$ cat src/rtl/led_inv_mix_columns.sv
// Iterative LED MixColumnsSerial for decryption: applies A^-1 four times, all columns in parallel.
// Optional macro LED_INV_MC_FWD_EN adds a mode input selecting the forward step A instead.
module led_inv_mix_columns (
    input  logic        clk,
    input  logic        rst_n,
    input  logic        in_valid,
    output logic        in_ready,
    input  logic [0:63] in_data,
    output logic        out_valid,
    input  logic        out_ready,
    output logic [0:63] out_data,
    output logic        busy
`ifdef LED_INV_MC_FWD_EN
    ,
    input  logic        mode
`endif
);

    // state | meaning
    // IDLE  | waiting for a state to accept, in_ready high
    // RUN   | one matrix step per cycle, cnt counts 0..3
    // DONE  | result held on out_data until out_ready
    typedef enum logic [1:0] {
        IDLE = 2'd0,
        RUN  = 2'd1,
        DONE = 2'd2
    } state_t;

    state_t      state;
    state_t      state_nxt;
    logic [1:0]  cnt;
    logic [0:63] work;
    logic [0:63] step_nxt;
    logic        load;
    logic        step;

    // GF(2^4) multiply by x, reduction polynomial x^4+x+1
    function automatic logic [3:0] xt(input logic [3:0] a);
        return {a[2:0], 1'b0} ^ {2'b00, a[3], a[3]};
    endfunction

    function automatic logic [3:0] mul_d(input logic [3:0] v);
        return xt(xt(xt(v))) ^ xt(xt(v)) ^ v;
    endfunction

    // Nibble k sits at bits [4k : 4k+3]; slicing into [3:0] keeps bit 4k as the MSB.
    function automatic logic [0:63] inv_step(input logic [0:63] s);
        logic [0:63] r;
        logic [3:0]  y0, y1, y2, y3;
        r = s;
        for (int c = 0; c < 4; c++) begin
            y0 = s[4*c      +: 4];
            y1 = s[4*(4+c)  +: 4];
            y2 = s[4*(8+c)  +: 4];
            y3 = s[4*(12+c) +: 4];
            r[4*c      +: 4] = mul_d(y0 ^ xt(y1) ^ xt(y2) ^ y3);
            r[4*(4+c)  +: 4] = y0;
            r[4*(8+c)  +: 4] = y1;
            r[4*(12+c) +: 4] = y2;
        end
        return r;
    endfunction

`ifdef LED_INV_MC_FWD_EN
    logic mode_q;

    function automatic logic [0:63] fwd_step(input logic [0:63] s);
        logic [0:63] r;
        logic [3:0]  x0, x1, x2, x3;
        r = s;
        for (int c = 0; c < 4; c++) begin
            x0 = s[4*c      +: 4];
            x1 = s[4*(4+c)  +: 4];
            x2 = s[4*(8+c)  +: 4];
            x3 = s[4*(12+c) +: 4];
            r[4*c      +: 4] = x1;
            r[4*(4+c)  +: 4] = x2;
            r[4*(8+c)  +: 4] = x3;
            r[4*(12+c) +: 4] = xt(xt(x0)) ^ x1 ^ xt(x2) ^ xt(x3);
        end
        return r;
    endfunction

    always_comb begin
        step_nxt = mode_q ? fwd_step(work) : inv_step(work);
    end
`else
    always_comb begin
        step_nxt = inv_step(work);
    end
`endif

    always_ff @(posedge clk or negedge rst_n) begin
        if (!rst_n) begin
            state <= IDLE;
        end else begin
            state <= state_nxt;
        end
    end

    always_comb begin
        state_nxt = state;
        load      = 1'b0;
        step      = 1'b0;
        unique case (state)
            IDLE: begin
                if (in_valid) begin
                    load      = 1'b1;
                    state_nxt = RUN;
                end
            end
            RUN: begin
                step = 1'b1;
                if (cnt == 2'd3) begin
                    state_nxt = DONE;
                end
            end
            DONE: begin
                if (out_ready) begin
                    state_nxt = IDLE;
                end
            end
            default: state_nxt = IDLE;
        endcase
    end

    always_ff @(posedge clk or negedge rst_n) begin
        if (!rst_n) begin
            cnt  <= 2'd0;
            work <= '0;
`ifdef LED_INV_MC_FWD_EN
            mode_q <= 1'b0;
`endif
        end else if (load) begin
            cnt  <= 2'd0;
            work <= in_data;
`ifdef LED_INV_MC_FWD_EN
            mode_q <= mode;
`endif
        end else if (step) begin
            cnt  <= cnt + 2'd1;
            work <= step_nxt;
        end
    end

    assign in_ready  = (state == IDLE);
    assign out_valid = (state == DONE);
    assign busy      = (state != IDLE);
    assign out_data  = work;

endmodule

$ cat config.mk
export PLATFORM = ihp-sg13g2
export DESIGN_NAME = led_inv_mix_columns
export DESIGN_NICKNAME = d
export VERILOG_FILES = /design/src/rtl/led_inv_mix_columns.sv
export SDC_FILE = /design/constraint.sdc
export NUM_CORES = 1
export LEC_CHECK = 0
export BUFFER_PORTS_ARGS = -buffer_cell sg13g2_buf_2
export CAP_MARGIN = 10
export CORE_MARGIN = 22
export CORE_UTILIZATION = 34
export CTS_CLUSTER_SIZE = 4
export DETAILED_ROUTE_END_ITERATION = 8
export PLACE_DENSITY = 0.6
export SETUP_SLACK_MARGIN = 0.4
export SLEW_MARGIN = 20
export SYNTH_ARGS = -nofsm -noshare
export SYNTH_HDL_FRONTEND = slang
export SYNTH_SLANG_ARGS = --single-unit
$ cat constraint.sdc
create_clock -name clk -period 1.4 [get_ports clk]
set_clock_uncertainty 0.15 [all_clocks]
set_input_delay 0.07 -clock clk [delete_from_list [all_inputs] [get_ports clk]]
set_output_delay 0.07 -clock clk [all_outputs]
set_load 0.01 [all_outputs]
==> run summary, run 1 <==
DR vias: 3365
max-fanout violation count: 1
CTS buffer count: 17
wirelength, routed: 17.2 mm
Worst Reg-to-Reg Cells: 5
core area: 17800 sq um
largest net degree at the start of global routing: 17
global-route wire length before repair: 25.9 mm
DRT Pass-1 Iters: 5
Final ANT Viol Nets: 0
Arrival @ worst endpoint: 1180 ps
CTS Sinks: 68
CTS Buffer Depth: 2
Wirelength per Cell: 27.2 um
Finished Core Util: 54.7%
Layout area overhead: 57.9%
Overall Global Routing Usage: 7.44%
FF+latch count, synth: 68
Initial Util: 34.7%
chip height: 179 um
highest clock rate: 896 MHz
RSZ-0062 raised after global routing: true
synthesized area: 6160 sq um
H-tree levels: 4
Mean Syn Cell Area: 17.8 sq um
Unique masters post-synth: 20
vias in the first global route: 3651
endpoint class of the critical path: flop
post-DP HPWL: 12.7 mm
Overflow after GRT: 0
CTS tree: built
final worst slack: 284 ps
FF+latch area: 3360 sq um
reg-to-reg endpoint: out_data[45]
I/O pins: 135
yosys warns: 1
max-cap viol count: 0
Final setup viols: 0
hold endpoint: out_data[8]
hold path depth: 4
status: finished with violations
final hold violation count: 0
Worst slew margin: 89.8%
clock latency on the worst-skew pair: 340 ps
Worst Hold Class: in -> reg
Least-Margin Pin Slew: 255 ps
die area: 31900 sq um
Port Buffers: 134
crit path max fanout: 7
Worst-path clk slew: 30 ps
Syn Inst Count: 347
failing checks: max-fanout violations
Die X: 179 um
GPL Wtd Cong: 0.544
sequential share of the synthesized area: 54.1%
minimum clock period: 1120 ps
fin crit share: 79.7%
Antenna diodes: 0
Tapcells: 0
Crit path required time: 1470 ps
floorplan row count: 35
pre-CTS setup slack: 97.6 ps
Post-route DRC: 0
final setup TNS: 0 ps
CP Class: reg -> reg
Setup crit start kind: flop
Detailed Route Iter0 Violations: 157
clk root buf: buf_4
initial antenna violation count: 0
Via density: 5.34
HP Start: in_data[8]
NumNets Final: 688
Fill cells: 956
post-synth net total: 415
Multi-input gate area: 2330 sq um
worst reg2reg path startpoint: state[0]
layout cell share with drive strength beyond 1: 35.2%
Slew Limit Fails: 0
r2r setup slk: 280 ps
[through the flow]
stage	hold slack, ps	instance area (sq um)	cells
2_1_floorplan	15.6	6230	347
3_3_place_gp	100	7530	507
3_5_place_dp	100	7530	507
4_1_cts	125	9460	622
5_1_grt	116	9730	630
6_report	130	9730	630
[metal layers]
metal | global-route usage (%) | vias to the layer above | routed length (um)
Metal3 | 11.7 | 52 | 7540
Metal5 | 0 | - | 0
Metal4 | 0.102 | 0 | 254
Metal2 | 18.9 | 1502 | 9360
Metal1 | - | 1811 | -
[synthesized netlist by cell type]
library cell,count,area [sq um]
nand2b_1,4,36.3
a22oi_1,62,673
or2_1,2,18.1
and2_1,1,9.07
buf_8,4,94.3
o21ai_1,66,599
nor2_1,1,7.26
inv_1,49,267
buf_1,6,43.5
nor2_2,2,21.8
buf_2,7,63.5
xor2_1,12,174
nand3_1,1,9.07
nor2b_1,3,27.2
dfrbpq_1,68,3330
buf_4,4,58.1
a21oi_1,2,18.1
xnor2_1,44,639
a21o_1,1,12.7
nand2_1,8,58.1
[state kept, by name, indices dropped and copies added, names as in the netlist]
signal,flops
cnt,2
state,2
out_data,64
[critical path, stage by stage, from the launching register on]
cell and delay (ps):
dfrbpq_2 200, nor2b_2 190, or2_1 170, buf_8 120, buf_2 100, o21ai_1 50
[how the worst max path moves through the flow]
stage                        start      endpoint  slack, ps  depth (start not counted)
after CTS                 state[0]  out_data[27]        310                          5
final                     state[0]  out_data[45]        280                          5
after floorplan           state[0]  out_data[16]        360                          7
after detailed placement  state[0]  out_data[59]        100                          5
after global routing      state[0]  out_data[16]        240                          5
after global placement    state[0]  out_data[18]        160                          5
[repair_timing]
action | in CTS | in global routing
setup endpoints to repair | 68 | 75
gates cloned | 0 | 0
setup buffers | 19 | 8
pin swaps | 15 | 18
hold endpoints to repair | 70 | 0
hold buffers | 67 | 0
resized for setup | 55 | 29
[cell usage in the layout, fill, tap and decap left out]
master,netlist,final
dfrbpq_2,0,17
nand2b_1,4,4
nor2b_2,0,1
nor2b_1,3,2
a22oi_1,62,62
buf_8,4,33
and2_2,0,1
xor2_1,12,12
nor2_2,2,3
nand3_1,1,1
a21oi_1,2,2
xnor2_1,44,44
buf_16,0,3
o21ai_1,66,66
nand2_2,0,4
a21o_1,1,1
inv_1,49,61
buf_1,6,29
dlygate4sd3_1,0,67
nand2_1,8,4
or2_1,2,2
dfrbpq_1,68,51
buf_4,4,7
buf_2,7,153
[layout make-up]
class	instances	share of cell area, %
flip-flops and latches	68	34.6
repair buffers	275	34.1
inverters	49	2.74
clock buffers	17	4.03
clock inverters	12	0.671
multi-input cells	209	23.9
[kinds of logic after synthesis]
family                    share of synthesized area [%]
DFF                                                54.1
xor gates and xnor gates                           13.2
AOI/OAI and AO/OA                                  21.1
buffers and inverters                              8.54
and+or+nand+nor                                    3.03
Power of run 1 is left out: the tool's default activity adds up to more than one toggle a clock period on the data nets, which glitch-free logic cannot reach.
==> run 2: changes to the inputs <==
clock period = 1.1 ns   (was 1.4 ns; I/O delays follow)
==> run 2 against run 1 <==
  * Worst setup slack got worse by 300 ps
  * The flow finishes with violations (negative hold slack, max-fanout violations, negative setup slack)
  * Critical endpoint is now out_data[54]
  * Via count is 11% higher
  * Global-route usage up 0.68 points
  * Final cell count up 9.4%
  * Flip-flop and latch count stayed put
  * Critical path type unchanged
  * Fmax shrank 0.39%
  * Final area is 18% higher
  * Core utilization increased by 9.6 points
  * Sequential share of layout area decreased by 4.4 points
  * Register-to-register slack worse by 300 ps
==> run summary, run 2 (synthesis gave the netlist of run 1 again) <==
status: finished with violations (unchanged)
failing checks: negative hold slack, max-fanout violations, negative setup slack (was max-fanout violations)
Fill cells: 819 (was 956)
Detailed Route Iter0 Violations: 267 (was 157)
Die X: 179 um (unchanged)
CTS buffer count: 17 (unchanged)
DRT Pass-1 Iters: 4 (was 5)
post-DP HPWL: 13.1 mm (was 12.7 mm)
Worst Reg-to-Reg Cells: 6 (was 5)
Slew Limit Fails: 0 (unchanged)
max incr delay on CP: 200 ps (about the same)
die area: 31900 sq um (unchanged)
CTS Buffer Depth: 2 (unchanged)
Wirelength per Cell: 27.8 um (was 27.2 um)
Setup crit start kind: flop (unchanged)
H-tree levels: 4 (unchanged)
Arrival @ worst endpoint: 1170 ps (was 1180 ps)
Crit path required time: 1150 ps (was 1470 ps)
Layout area overhead: 85.7% (was 57.9%)
slowest CP cell: dfrbpq_2 (unchanged)
Final Cell Area: 11400 sq um (was 9730 sq um)
Post-route DRC: 0 (unchanged)
most frequent cells in the layout: buf_8 (106), buf_2 (93), buf_1 (74) (was buf_2 (153), dlygate4sd3_1 (67), o21ai_1 (66))
RSZ-0062 raised after global routing: true (unchanged)
Worst Hold Class: in -> reg (unchanged)
Worst-path clk slew: 30 ps (about the same)
Least-Margin Pin Slew: 223 ps (was 255 ps)
final worst slack: -20.3 ps (was 284 ps)
worst reg2reg path startpoint: state[1] (was state[0])
hold path depth: 4 (unchanged)
wirelength, routed: 19.2 mm (was 17.2 mm)
CP Launch Point: state[1] (was state[0])
CP Class: reg -> reg (unchanged)
chip height: 179 um (unchanged)
largest net degree at the start of global routing: 17 (unchanged)
global-route wire length before repair: 28.5 mm (was 25.9 mm)
fin crit share: 102% (was 79.7%)
Antenna diodes: 0 (unchanged)
r2r setup slk: -20 ps (was 280 ps)
I/O pins: 135 (unchanged)
DR vias: 3725 (was 3365)
CTS tree: built (unchanged)
Post-DP Area: 7800 sq um (was 7530 sq um)
hold endpoint: out_data[14] (was out_data[8])
vias in the first global route: 3969 (was 3651)
HP Start: in_valid (was in_data[8])
CTS Sinks: 68 (unchanged)
floorplan row count: 35 (unchanged)
core area: 17800 sq um (unchanged)
reg-to-reg endpoint: out_data[54] (was out_data[45])
Worst slew margin: 91.1% (was 89.8%)
crit path max fanout: 7 (unchanged)
max FFs per register: 64 (unchanged)
clock latency on the worst-skew pair: 340 ps (about the same)
max-cap viol count: 0 (unchanged)
endpoint class of the critical path: flop (unchanged)
layout cell share with drive strength beyond 1: 41.4% (was 35.2%)
Final ANT Viol Nets: 0 (unchanged)
Overall Global Routing Usage: 8.12% (was 7.44%)
Port Buffers: 134 (unchanged)
Final setup viols: 4 (was 0)
most frequent CP cell: buf_8
final hold violation count: 14 (was 0)
NumNets Final: 744 (was 688)
Via density: 5.41 (was 5.34)
Initial Util: 34.7% (unchanged)
minimum clock period: 1120 ps (about the same)
Finished Core Util: 64.3% (was 54.7%)
clk root buf: buf_4 (unchanged)
highest clock rate: 893 MHz (was 896 MHz)
Tapcells: 0 (unchanged)
initial antenna violation count: 0 (unchanged)
CP cell instances: nor2_2 -> and2_2 -> or2_1 -> buf_8 -> buf_8 -> o21ai_1 (was nor2b_2 -> or2_1 -> buf_8 -> buf_2 -> o21ai_1)
commonest non-fill, non-tap cell in the layout: buf_8 (was buf_2)
max-fanout violation count: 1 (unchanged)
Hold WS: -77.5 ps (was 130 ps)
GPL Wtd Cong: 0.537 (was 0.544)
Overflow after GRT: 0 (unchanged)
==> run 2: area by class of cell <==
class                   count  area [sq um]  area share [%]
flip-flops and latches     68          3450            30.1
repair buffers            331          4900            42.9
clock buffers              20           414            3.62
clock inverters            12          65.3           0.571
multi-input cells         209          2330            20.4
inverters                  49           279            2.44
==> run 2: metrics by stage <==
stage	TNS, ps	worst slack, ps	cells
6_report	-40.1	-20.3	689
5_1_grt	-1070	-73.3	689
4_1_cts	0	16.9	673
3_5_place_dp	-326	-57.9	524
3_3_place_gp	0	4.45	524
2_1_floorplan	0	59.9	347
==> run 2: critical path: cells and delay by family, from the launching register on <==
kind | cells | cell delay [ps]
AND/OR/NAND/NOR | 3 | 310
AO/OA/AOI/OAI | 1 | 110
buffers and inverters | 2 | 200
flip-flops | 1 | 200
==> run 2: how the worst max path moves through the flow <==
stage,to,slack [ps],cells after the start
2_1_floorplan,out_data[16],60,7
3_3_place_gp,out_data[4],4,6
3_5_place_dp,out_data[63],-60,5
4_1_cts,out_valid,20,3
5_1_grt,out_data[3],-70,5
6_report,out_data[54],-20,6
==> run 2: what timing repair did <==
| item | in CTS | in global routing |
|---|---|---|
| pin swaps | 17 | 17 |
| setup buffers | 51 | 15 |
| resized for setup | 150 | 45 |
| hold buffers | 66 | 1 |
| hold endpoints to repair | 79 | 9 |
| cloned | 0 | 0 |
| endpoints found under the setup margin | 135 | 183 |
==> run 2: per-layer routing <==
metal / vias to the layer above / GRT usage (%) / wire [um]
Metal5: - / 0 / 0
Metal1: 1919 / - / -
Metal4: 0 / 0.0725 / 458
Metal3: 97 / 12.1 / 7870
Metal2: 1709 / 21.4 / 10800
Power of run 2 is left out for the same reason.
